[src/rtl/counter_mod_if.sv]
// counter_mod_if
//   Control/status bundle for counter_mod.
//   master : drives enable, up_down, clear, load, load_value, ovf_clr
//            and observes count, at_max, at_min, tc, ovf.
//   slave  : the counter side of the same signals.
interface counter_mod_if #(
   parameter int WIDTH = 8
);
   logic             enable;
   logic             up_down;
   logic             clear;
   logic             load;
   logic [WIDTH-1:0] load_value;
   logic             ovf_clr;
   logic [WIDTH-1:0] count;
   logic             at_max;
   logic             at_min;
   logic             tc;
   logic             ovf;

   modport master (
      output enable, up_down, clear, load, load_value, ovf_clr,
      input  count, at_max, at_min, tc, ovf
   );

   modport slave (
      input  enable, up_down, clear, load, load_value, ovf_clr,
      output count, at_max, at_min, tc, ovf
   );
endinterface

[src/rtl/counter_mod.sv]
// counter_mod
//   Parametrised up/down modulo counter with prescaler, synchronous
//   clear/load, wrap or saturate at the range ends, a registered
//   terminal-count pulse and a sticky overflow flag.
// Ports
//   i_clk   : clock, rising edge
//   i_reset : asynchronous active-low reset
//   bus     : counter_mod_if.slave
//             in  enable, up_down, clear, load, load_value, ovf_clr
//             out count (reg), at_max/at_min (comb), tc (reg pulse), ovf (sticky)
module counter_mod #(
   parameter int WIDTH       = 8,
   parameter int MODULUS     = 256,
   parameter bit SATURATE    = 1'b0,
   parameter int PRESCALE    = 1,
   parameter int RESET_VALUE = 0
) (
   input  logic           i_clk,
   input  logic           i_reset,
   counter_mod_if.slave   bus
);
   localparam int             PW      = (PRESCALE > 1) ? $clog2(PRESCALE) : 1;
   localparam logic [PW-1:0]  PS_LAST = PW'(PRESCALE - 1);
   localparam logic [WIDTH-1:0] MAXV  = WIDTH'(MODULUS - 1);
   localparam logic [WIDTH-1:0] RV    = WIDTH'(RESET_VALUE);
   // One extra bit so MODULUS == 2**WIDTH is representable.
   localparam logic [WIDTH:0] MOD_W   = (WIDTH+1)'(MODULUS);

   logic [WIDTH-1:0] r_count;
   logic [PW-1:0]    r_pre;
   logic             r_tc;
   logic             r_ovf;

   logic             w_at_max;
   logic             w_at_min;
   logic             w_step;
   logic             w_bnd;
   logic [WIDTH-1:0] w_next;
   logic [WIDTH-1:0] w_load;

   assign w_at_max = (r_count == MAXV);
   assign w_at_min = (r_count == '0);

   // A step only exists when neither clear nor load wins the cycle.
   assign w_step = bus.enable & (r_pre == PS_LAST) & ~bus.clear & ~bus.load;
   assign w_bnd  = w_step & (bus.up_down ? w_at_max : w_at_min);

   // Range ends are tested explicitly, so no arithmetic ever leaves
   // 0..MODULUS-1 and a full-width modulus wraps the same way.
   always_comb begin
      w_next = r_count;
      if (bus.up_down) begin
         if (w_at_max) w_next = SATURATE ? MAXV : '0;
         else          w_next = r_count + 1'b1;
      end else begin
         if (w_at_min) w_next = SATURATE ? '0 : MAXV;
         else          w_next = r_count - 1'b1;
      end
   end

   assign w_load = ({1'b0, bus.load_value} >= MOD_W) ? MAXV : bus.load_value;

   always_ff @(posedge i_clk or negedge i_reset) begin
      if (!i_reset) begin
         r_count <= RV;
         r_pre   <= '0;
         r_tc    <= 1'b0;
         r_ovf   <= 1'b0;
      end else begin
         r_tc  <= w_bnd;
         // Setting beats both clear sources in the same cycle.
         r_ovf <= w_bnd | (r_ovf & ~bus.clear & ~bus.ovf_clr);
         if (bus.clear) begin
            r_count <= RV;
            r_pre   <= '0;
         end else if (bus.load) begin
            r_count <= w_load;
            r_pre   <= '0;
         end else if (bus.enable) begin
            // Prescaler holds when enable is low.
            r_pre <= w_step ? '0 : r_pre + 1'b1;
            if (w_step) r_count <= w_next;
         end
      end
   end

   assign bus.count  = r_count;
   assign bus.at_max = w_at_max;
   assign bus.at_min = w_at_min;
   assign bus.tc     = r_tc;
   assign bus.ovf    = r_ovf;
endmodule

[src/flat_wrapper.sv]
// flat-port wrapper written by rule: the top's interface ports become plain ports
module counter_mod_flat 
#(
   parameter int WIDTH       = 8,
   parameter int MODULUS     = 256,
   parameter bit SATURATE    = 1'b0,
   parameter int PRESCALE    = 1,
   parameter int RESET_VALUE = 0
)
  (i_clk, i_reset, bus_enable, bus_up_down, bus_clear, bus_load, bus_load_value, bus_ovf_clr, bus_count, bus_at_max, bus_at_min, bus_tc, bus_ovf);
  counter_mod_if #(.WIDTH(WIDTH)) bus_i ();
  input  logic i_clk;
  input  logic i_reset;
  input wire logic [$bits(bus_i.enable)-1:0] bus_enable;
  input wire logic [$bits(bus_i.up_down)-1:0] bus_up_down;
  input wire logic [$bits(bus_i.clear)-1:0] bus_clear;
  input wire logic [$bits(bus_i.load)-1:0] bus_load;
  input wire logic [$bits(bus_i.load_value)-1:0] bus_load_value;
  input wire logic [$bits(bus_i.ovf_clr)-1:0] bus_ovf_clr;
  output wire logic [$bits(bus_i.count)-1:0] bus_count;
  output wire logic [$bits(bus_i.at_max)-1:0] bus_at_max;
  output wire logic [$bits(bus_i.at_min)-1:0] bus_at_min;
  output wire logic [$bits(bus_i.tc)-1:0] bus_tc;
  output wire logic [$bits(bus_i.ovf)-1:0] bus_ovf;
  assign bus_i.enable = bus_enable;
  assign bus_i.up_down = bus_up_down;
  assign bus_i.clear = bus_clear;
  assign bus_i.load = bus_load;
  assign bus_i.load_value = bus_load_value;
  assign bus_i.ovf_clr = bus_ovf_clr;
  assign bus_count = bus_i.count;
  assign bus_at_max = bus_i.at_max;
  assign bus_at_min = bus_i.at_min;
  assign bus_tc = bus_i.tc;
  assign bus_ovf = bus_i.ovf;
  counter_mod #(.WIDTH(WIDTH), .MODULUS(MODULUS), .SATURATE(SATURATE), .PRESCALE(PRESCALE), .RESET_VALUE(RESET_VALUE)) u_core (.i_clk(i_clk), .i_reset(i_reset), .bus(bus_i));
endmodule
[config.mk]
export PLATFORM = ihp-sg13g2
export DESIGN_NAME = counter_mod_flat
export DESIGN_NICKNAME = d
export VERILOG_FILES = /design/src/rtl/counter_mod_if.sv /design/src/rtl/counter_mod.sv /design/src/flat_wrapper.sv
export SDC_FILE = /design/constraint.sdc
export NUM_CORES = 1
export LEC_CHECK = 0
export ABC_AREA = 1
export ABC_CLOCK_PERIOD_IN_PS = 1700
export BUFFER_PORTS_ARGS = -buffer_cell sg13g2_buf_2
export CAP_MARGIN = 10
export CORE_AREA = 18 18 81 84
export DETAILED_ROUTE_END_ITERATION = 10
export DIE_AREA = 0 0 99 102
export PLACE_DENSITY = 0.7
export SETUP_SLACK_MARGIN = 0.4
export SLEW_MARGIN = 20
export SYNTH_ARGS = -nofsm -noshare
export SYNTH_HDL_FRONTEND = slang
export SYNTH_SLANG_ARGS = --single-unit
[constraint.sdc]
create_clock -name i_clk -period 1.7 [get_ports i_clk]
set_input_delay 0.255 -clock i_clk [delete_from_list [all_inputs] [get_ports i_clk]]
set_output_delay 0.255 -clock i_clk [all_outputs]
set_load 0.05 [all_outputs]
; After elaboration in Yosys (flattened, before gate mapping)
; Index checks and enable logic that the tools add are counted.
[totals]
register_bits = 11
latchBits = 0
ramBits = 0
romBits = 0
input_bits = 15
output_inout_bits = 12
word_cells = 35
memories = 0
[op_classes]
n_addsub = 3
multipliers = 0
div_mod_pow = 0
order_cmp = 0
n_eq_ne = 1
shifts = 0
mux = 12
bitwise_logic = 11
reduce_logical = 4
[op_table]
columns = cell, count
row1 = 8-bit 2-to-1 mux, 7
row2 = 8-bit by 1-bit adder with 8-bit output (second input constant), 1
row3 = 8-bit equality test (second input constant), 1
row4 = 8-bit logical NOT, 1
row5 = 8-bit by 1-bit subtractor with 8-bit output (second input constant), 1
row6 = 1-bit AND, 6
row7 = 3-bit nonzero test, 2
row8 = 1-bit 2-to-1 mux, 5
row9 = 1-bit inverter, 4
row10 = 2-bit AND reduction, 1
row11 = 1-bit adder (second input constant), 1
row12 = 1-bit OR, 1

; Longest topological paths before layout
; Gate-level depths: netlist (run 1).
[depth]
depth_word = 8
mapped_depth = 9
ltp_nobuf = 9

; Worst setup path after synthesis (run 1)
; OpenSTA, ideal clock, no wires.
[synth_path]
path_kind = register to output
from = register u_core.r_count[4] (netlist: u_core.bus.count[4])
to = output bus_at_max
arrival_time_ps = 1082
t_required_ps = 1445
slack_ps = 363
path_stages_with_launch = 5
n_path_buf = 0
path_cell_list = dfrbpq_1 > nand2_1 > inv_1 > nand3_1 > nor3_1
[synth_via]
elab_chain_cells = 1
[synth_lines]
columns = element, line_no
row1 = start: declaration, counter_mod.sv:29  ; logic [WIDTH-1:0] r_count;
row2 = start signal: assignment, counter_mod.sv:77  ; r_count <= w_load;
row3 = start signal: assignment, counter_mod.sv:82  ; if (w_step) r_count <= w_next;
row4 = 8-bit equality test, counter_mod.sv:41  ; assign w_at_max = (r_count == MAXV);
row5 = end: declaration, flat_wrapper.sv:21  ; output wire logic [$bits(bus_i.at_max)-1:0] bus_at_max;
; Every way passes these cells.

; Worst setup path after layout (run 1)
[layout_path]
from = register u_core.r_count[5] (netlist: u_core.bus.count[5])
to = output bus_at_min
[layout_via]
elab_chain_cells = 1
[layout_lines]
columns = element, line_no
row1 = 8-bit logical NOT, counter_mod.sv:42  ; assign w_at_min = (r_count == '0);
row2 = end: declaration, flat_wrapper.sv:22  ; output wire logic [$bits(bus_i.at_min)-1:0] bus_at_min;
; Every way passes these cells.

==> results.cfg, run 1 <==
[yosys]
basic_gate_share_of_the_synthesized_area_counting_and_or_nand_and_nor_cells_pct = 38.9
synth.lib_cells_used.distinct = 18
synthesis.nets = 128
synth_comb_area_leader = simple AND/OR/NAND/NOR gates
post_synthesis_mux_area_share_pct = 0
share_of_the_synthesized_area_in_compound_gates_ao_oa_aoi_oai_pct = 11.5
synth.yosys.seq_area_share_pct = 38.0
avgSynthCellArea_um2 = 12.6
synth-warning-count = 1
post_synthesis_cell_area_um2 = 1420
synth-seq-cells = 11
synth-xor-area-share_pct = 2.05
synthesized_instance_count = 113

[hold_path]
worstHoldPathCells = 2
worstHoldPathType = in -> reg

[place]
port_buffers = 26
hpwlAfterDp_um = 2620
detailed_place.area_um2 = 1660
globalplace.congestion = 0.469

[worst_setup_path]
crit_required_ns = 1.44
cp-end-kind = output pin
cp-start-kind = register
critical_path_class = reg -> out
rr_worst_depth = 8
worst_ep_arrival_time_ns = 0.94
worstPathMaxFanout = 7

[power_and_ir_drop]
leakage_nw = 147
power.clock.fraction_pct = 14.7
powerDensity_nw_per_um2 = 374
sw_frac_of_total_pct = 27.5
p_int_mw = 0.462
p_comb_share_pct = 24.1
power_switching_mw = 0.175
seq_power_share_pct = 61.2
power.ir.vdd_worst_mv = 1.86

[run]
max_cap_viols = 0

[floorplan]
overall_die_area_um2 = 10100
floorplan.tapcells = 0
die_width_um = 99
die_y_um = 102
ios = 27
initial_utilization_pct = 35.4
core.rowCount = 17
floorplan.core_area_um2 = 4010

[clock_network]
number_of_buffers_created_by_cts = 3
cts_sinks = 11
ctsRootBufferMaster = buf_2
max-clock-path-buffers = 2
htree_levels = 1
clkSlewWorstSetupHoldPaths_ns = 0.07
clk_latency_ns = 0.17
tritoncts = done

[sta]
slew_headroom_pct = 90.6
setup_viol = 0
maxClockFrequency_mhz = 835
final.period_utilization_pct = 70.4
timing.setup.tns_ns = 0
hold_violations = 0
worst_slew_pin_tran_ns = 0.235
finClkSkew_ns = 0.00828
final_period_minus_worst_setup_slack_ns = 1.20
fanout_violations = 0
rsz_0062_raised_after_global_routing = false
final_max_slew_viols = 0

[route]
detailedRoute.firstIterationViolations = 52
metal3RoutedLength_um = 1160
routed-wl-metal4_um = 23
metal2_length_um = 2020
wirelength_um = 3200
viasPerCell = 5.54
dr.pass1.iters = 3
routedWlPerCell_um = 22.1
detail_route.drc_violations = 0
antenna_left = 0
route.top_layer_used = Metal4
vias = 803

[grt]
grt_pass1_wl_um = 5090
grt_max_degree = 9
grt_remaining_overflow = 0
grt_usage_pct = 4.53
first_global_vias = 826
grt_antenna_before_repair = 0

[layout]
final_area_um2 = 1710
multiInputGateArea_um2 = 758
nNetsFinal = 161
drive_gt1_share_pct = 27.6
n_antenna_cell = 0
num-fill-cells = 276
synthToLayoutAreaGrowth_pct = 20.2
sequential_cell_area_um2 = 539

[status]
outcome = finished, final reports clean
## power groups by stage
stage | Clock, mW | Sequential [mW] | Combinational (mW)
after floorplan | 0 | 0.424 | 0.0752
after global placement | 0 | 0.396 | 0.149
after detailed placement | 0 | 0.397 | 0.153
after CTS | 0.0937 | 0.391 | 0.153
after global routing | 0.107 | 0.392 | 0.168
final | 0.0939 | 0.390 | 0.154
## layer usage
layer,global-route usage (%),up-vias
Metal2,13.1,353
Metal5,0,-
Metal3,5.80,7
Metal1,-,443
Metal4,0,0
## what timing repair did
action	in CTS	in global routing
setup endpoints to repair	0	2
setup buffers	0	1
gates resized for setup	0	1
hold buffers	0	0
## synth_stat cells
| master | count | area share (%) |
|---|---|---|
| dfrbpq_1 | 11 | 38 |
| xnor2_1 | 2 | 2.0 |
| nor2_2 | 2 | 1.5 |
| nand2b_1 | 5 | 3.2 |
| o21ai_1 | 13 | 8.3 |
| nor2_1 | 4 | 2.0 |
| a21oi_1 | 5 | 3.2 |
| nor2b_2 | 1 | 0.90 |
| buf_8 | 1 | 1.7 |
| nor3_2 | 1 | 1.2 |
| inv_2 | 2 | 1.0 |
| nand4_1 | 3 | 2.3 |
| nor3_1 | 3 | 1.9 |
| nand2_1 | 19 | 9.7 |
| nand2_2 | 3 | 2.3 |
| nand3b_1 | 4 | 3.6 |
| inv_1 | 18 | 6.9 |
| nand3_1 | 16 | 10 |
## final timing paths
check | from | end | slack [ns]
hold reg to reg | u_core.bus.ovf | u_core.bus.ovf | 0.32
max in group asynchronous | i_reset | u_core.bus.count[6] | 1.13
setup reg to reg | u_core.bus.count[0] | u_core.bus.count[6] | 0.55
hold / removal | bus_enable | u_core.r_pre | 0.23
setup / recovery | u_core.bus.count[5] | bus_at_min | 0.50
min in group asynchronous | i_reset | u_core.r_pre | 0.28
## state kept, by name, indices dropped and copies added, names as in the netlist
| register | count |
|---|---|
| u_core.bus.count | 8 |
| u_core.bus.ovf | 1 |
| u_core.bus.tc | 1 |
| u_core.r_pre | 1 |
## worst max-delay path, stage by stage, from the launching register on
cell      delay [ns]
dfrbpq_1        0.25
inv_1           0.12
nand4_1         0.15
nor3_2          0.10
buf_4           0.15
## final cells by class
type	count	area share (%)
flip-flops and latches	11	31.6
multi-input cells	81	44.5
clock inverters	1	0.319
inverters	20	6.60
repair buffers	29	15.4
clock buffers	3	1.60
## layout by cell type (no fill, tap or decap), drive strengths merged
cell	n
nand3	16
nand4	3
nand2	22
nand3b	4
a21oi	5
buf	32
nor2	6
nor2b	1
nand2b	5
o21ai	13
inv	21
xnor2	2
nor3	4
dfrbpq	11
## per-stage QoR
stage	total power [mW]	hold WS (ns)	util, %	instances	worst slack [ns]
after detailed placement	0.550	0.310	41.4	140	0.510
after global placement	0.546	0.296	41.4	140	0.541
after floorplan	0.500	0.270	-	113	0.550
after CTS	0.638	0.230	42.2	144	0.495
final	0.638	0.234	42.5	145	0.503
after global routing	0.668	0.222	42.5	145	0.405
## cells by family (layout without fill, tap and decap cells)
kind of cell    count (synthesis)  in the layout
xor+xnor                        2              2
flops                          11             11
compound gates                 18             18
simple gates                   61             61
buf+inv                        21             53
No activity file was read; power rests on OpenSTA's default activity.
==> run 2, diff against run 1 <==
- ABC_CLOCK_PERIOD_IN_PS: 1700 -> 1120
- clock period: 1.7 -> 1.12 ns (I/O delays scaled with it)
==> run 2 against run 1 <==
First-iteration DRC count rose to 2.5 times the previous value. Global-route usage rose by 0.84 points. Combinational power rose to 2.8 times the previous value. Clock power rose by 58%. Count of clock-buffer cells in the layout did not move.
==> results.cfg, run 2 (synthesis results as in run 1) <==
[status]
outcome = finished, final reports clean

[layout]
layout_common_cells = buf_2 (28), nand3_1 (16), buf_1 (16)
drive_gt1_share_pct = 43.8
nNetsFinal = 192
synthToLayoutAreaGrowth_pct = 67.8
final_cells = 176
layout_commonest_cell = buf_2
n_antenna_cell = 0
largest_reg_flops = 8
post-route-util_pct = 59.4

[sta]
worst_slew_pin_tran_ns = 0.196
rsz_0062_raised_after_global_routing = true
finClkSkew_ns = 0.000629
timing.setup.tns_ns = 0
final.period_utilization_pct = 96.7
finalHoldWorstSlack_ns = 0.150
final_period_minus_worst_setup_slack_ns = 1.08
fanout_violations = 0
slew_headroom_pct = 92.2
setup_viol = 0
final_max_slew_viols = 0
hold_violations = 0
maxClockFrequency_mhz = 924

[route]
antenna_left = 0
routedWlPerCell_um = 22.4
detailedRoute.firstIterationViolations = 130
metal3RoutedLength_um = 1390
viasPerCell = 5.72
metal2_length_um = 2360
wirelength_um = 3950
detail_route.drc_violations = 0
vias = 1007
routed-wl-metal4_um = 191
dr.pass1.iters = 4

[floorplan]
overall_die_area_um2 = 10100
die_y_um = 102
floorplan.core_area_um2 = 4010
floorplan.tapcells = 0
core.rowCount = 17
ios = 27
die_width_um = 99
initial_utilization_pct = 35.4

[power_and_ir_drop]
power.ir.vdd_worst_mv = 5.24
seq_power_share_pct = 50.6
p_comb_share_pct = 36.7
powerDensity_nw_per_um2 = 490
p_int_mw = 0.851
finalPower_mw = 1.17
leakage_nw = 130
power.clock.fraction_pct = 12.7
power_switching_mw = 0.315
sw_frac_of_total_pct = 27.0

[run]
max_cap_viols = 0

[grt]
grt_usage_pct = 5.37
grt_remaining_overflow = 0
first_global_vias = 935
grt_antenna_before_repair = 0
grt_max_degree = 9
grt_pass1_wl_um = 5970

[clock_network]
cts_hold_buf = 0
clk_latency_ns = 0.17
htree_levels = 1
number_of_buffers_created_by_cts = 3
cts_sinks = 11
tritoncts = done
ctsRootBufferMaster = buf_2
max-clock-path-buffers = 2
clkSlewWorstSetupHoldPaths_ns = 0.07

[worst_setup_path]
worstPathMaxFanout = 4
crit_required_ns = 0.95
critical_path_class = reg -> out
cp-start-kind = register
worst_ep_arrival_time_ns = 0.91
cp-end-kind = output pin

[place]
port_buffers = 26
post-place-cells = 142
globalplace.congestion = 0.454
hpwlAfterDp_um = 2510

[hold_path]
worstHoldPathType = in -> reg
==> run 2: routing by layer <==
layer	up-vias	global-route usage, %	share of wire, %
Metal1	505	-	-
Metal2	464	16.6	60
Metal3	38	6.02	35
Metal4	0	0	4.8
Metal5	-	0	0
==> run 2: through the flow <==
stage	setup slack [ns]	area (um2)
after global placement	0.0822	1690
after CTS	0.0670	2230
after floorplan	0.0891	1450
after global routing	-0.0522	2380
after detailed placement	0.0666	1690
final	0.0374	2380
==> run 2: path summary, 6_finish.rpt <==
check	endpoint	from	slack, ns	cells past startpoint
setup / recovery	bus_at_max	u_core.bus.count[1]	0.04	6
hold / removal	u_core.r_pre	bus_enable	0.15	2
setup reg to reg	u_core.bus.count[3]	u_core.bus.count[1]	0.07	9
hold reg to reg	u_core.bus.ovf	u_core.bus.ovf	0.33	2
max in group asynchronous	u_core.bus.ovf	i_reset	0.65	2
min in group asynchronous	u_core.bus.count[5]	i_reset	0.22	1
==> run 2: final cells by class <==
class / count / area [um2]
Sequential cell: 11 / 552
Clock buffer: 3 / 27.2
Multi-Input combinational cell: 81 / 791
Fill cell: 197 / 1630
Timing Repair Buffer: 60 / 882
Clock inverter: 1 / 5.44
Inverter: 20 / 123
==> run 2: power by group through the flow <==
stage / logic, mW / registers, mW / clock network (mW)
6_report: 0.428 / 0.590 / 0.148
4_1_cts: 0.382 / 0.590 / 0.149
3_3_place_gp: 0.231 / 0.608 / 0
3_5_place_dp: 0.234 / 0.608 / 0
2_1_floorplan: 0.115 / 0.651 / 0
5_1_grt: 0.455 / 0.590 / 0.170
==> run 2: timing repair <==
action | 4_1_cts | 5_1_grt
gates resized for setup | 40 | 14
setup endpoints to repair | 20 | 21
setup buffers | 23 | 7
pin swaps | 11 | 7
==> run 2: worst max-delay path: stages, from the launching register on <==
cell and delay [ns]:
dfrbpq_2 0.21, buf_2 0.09, nand2_2 0.08, buf_4 0.09, buf_8 0.07, nor3_2 0.09
buf_8 0.12
==> run 3, diff against run 2 <==
- CTS_BUF_LIST: unset -> sg13g2_buf_8
- GPL_ROUTABILITY_DRIVEN: unset -> 0
==> run 3 against run 2 <==
Utilization down 7.3 points. Hold slack improved by 0.056 ns. Fmax up 2.0%. Largest power group unchanged.
==> results.cfg, run 3 (synthesis results as in run 1) <==
[clock_network]
htree_levels = 1
tritoncts = done
clk_latency_ns = 0.13
cts_hold_buf = 0
cts_sinks = 11
ctsRootBufferMaster = buf_8
number_of_buffers_created_by_cts = 3
max-clock-path-buffers = 2
clkSlewWorstSetupHoldPaths_ns = 0.03

[sta]
setup_viol = 0
setup_ws_ns = 0.0586
slew_headroom_pct = 92.3
timing.setup.tns_ns = 0
final_period_minus_worst_setup_slack_ns = 1.06
finalHoldWorstSlack_ns = 0.205
hold_violations = 0
worst_slew_pin_tran_ns = 0.192
maxClockFrequency_mhz = 942
final_max_slew_viols = 0
final.period_utilization_pct = 94.8
finClkSkew_ns = 0.00139
rsz_0062_raised_after_global_routing = true
fanout_violations = 0

[layout]
largest_reg_flops = 8
drive_gt1_share_pct = 40.7
post-route-util_pct = 52.0
n_antenna_cell = 0
nNetsFinal = 183
final_cells = 167
synthToLayoutAreaGrowth_pct = 47.1
final_area_um2 = 2090
layout_commonest_cell = buf_2
layout_common_cells = buf_2 (26), nand2_1 (16), nand3_1 (16), buf_1 (16)

[route]
detail_route.drc_violations = 0
dr.pass1.iters = 4
detailedRoute.firstIterationViolations = 86
wirelength_um = 3870
antenna_left = 0
routedWlPerCell_um = 23.2
metal2_length_um = 2350
routed-wl-metal4_um = 209
vias = 968
metal3RoutedLength_um = 1310
viasPerCell = 5.80

[power_and_ir_drop]
power.ir.vdd_worst_mv = 4.06
finalPower_mw = 1.22
powerDensity_nw_per_um2 = 587
leakage_nw = 136

[worst_setup_path]
critical_path_class = reg -> reg
worstPathMaxFanout = 3
crit_required_ns = 1.13
cp-start-kind = register
cp-end-kind = register
worst_ep_arrival_time_ns = 1.07

[grt]
gr-usage-metal3_pct = 5.54
grt_antenna_before_repair = 0
first_global_vias = 892
grt_use_metal2_pct = 16.6
grt_usage_pct = 5.29
globalRoutemetal4Util_pct = 0.188
grt-busiest-layer = Metal2
grt_remaining_overflow = 0
grt_pass1_wl_um = 5870
grt_max_degree = 9

[floorplan]
die_y_um = 102
core.rowCount = 17
die_width_um = 99
floorplan.core_area_um2 = 4010
overall_die_area_um2 = 10100
floorplan.tapcells = 0
ios = 27
initial_utilization_pct = 35.4

[place]
post-place-cells = 142
port_buffers = 26
detailed_place.area_um2 = 1690
hpwlAfterDp_um = 2510
place_worst_setup_slack_ns = 0.0666

[hold_path]
worstHoldPathType = in -> reg

[status]
outcome = finished, final reports clean

[run]
max_cap_viols = 0
run 3: changes by cell type in the layout (fill, tap and decap cells not counted), moves of 2 or more:
cell,change
buf_8,-2
nand2_2,-2
buf_16,-5
buf_2,-2
nand2_1,+2
inv_1,-2
run 3: cell type report:
class | count | area, um2
Timing Repair Buffer | 51 | 546
Clock inverter | 1 | 5.44
Sequential cell | 11 | 552
Inverter | 20 | 131
Multi-Input combinational cell | 81 | 782
Fill cell | 232 | 1920
Clock buffer | 3 | 70.8
run 3: report_power, final:
part | switching [mW] | internal (mW)
registers | 0.0263 | 0.575
clock network | 0.104 | 0.200
logic | 0.182 | 0.137
total | 0.312 | 0.912
run 3: what timing repair did:
item,in CTS,in global routing
gates resized for setup,15,16
pin swaps,8,7
endpoints found under the setup margin,14,17
setup buffers,16,5
run 3: final timing paths:
kind | start | endpoint | slack [ns] | cells past startpoint
worst min-delay path | bus_enable | u_core.r_pre | 0.21 | 2
min in group asynchronous | i_reset | u_core.bus.count[5] | 0.27 | 1
worst max register to register | u_core.bus.count[0] | u_core.bus.count[5] | 0.06 | 9
max in group asynchronous | i_reset | u_core.r_pre | 0.60 | 2
worst max-delay path | u_core.bus.count[0] | u_core.bus.count[5] | 0.06 | 9
worst min register to register | u_core.bus.ovf | u_core.bus.ovf | 0.30 | 2
run 3: critical path: stages (launching register included):
cell	delay (ns)
dfrbpq_2	0.19
nor2_2	0.07
nand3_1	0.17
nor2b_2	0.13
buf_1	0.11
inv_2	0.03
nand3_1	0.03
nand2_1	0.06
o21ai_1	0.09
o21ai_1	0.05
run 3: metal layers:
metal | vias up | part of all wire, %
Metal5 | - | 0
Metal4 | 0 | 5.4
Metal3 | 45 | 34
Metal2 | 435 | 61
Metal1 | 488 | -
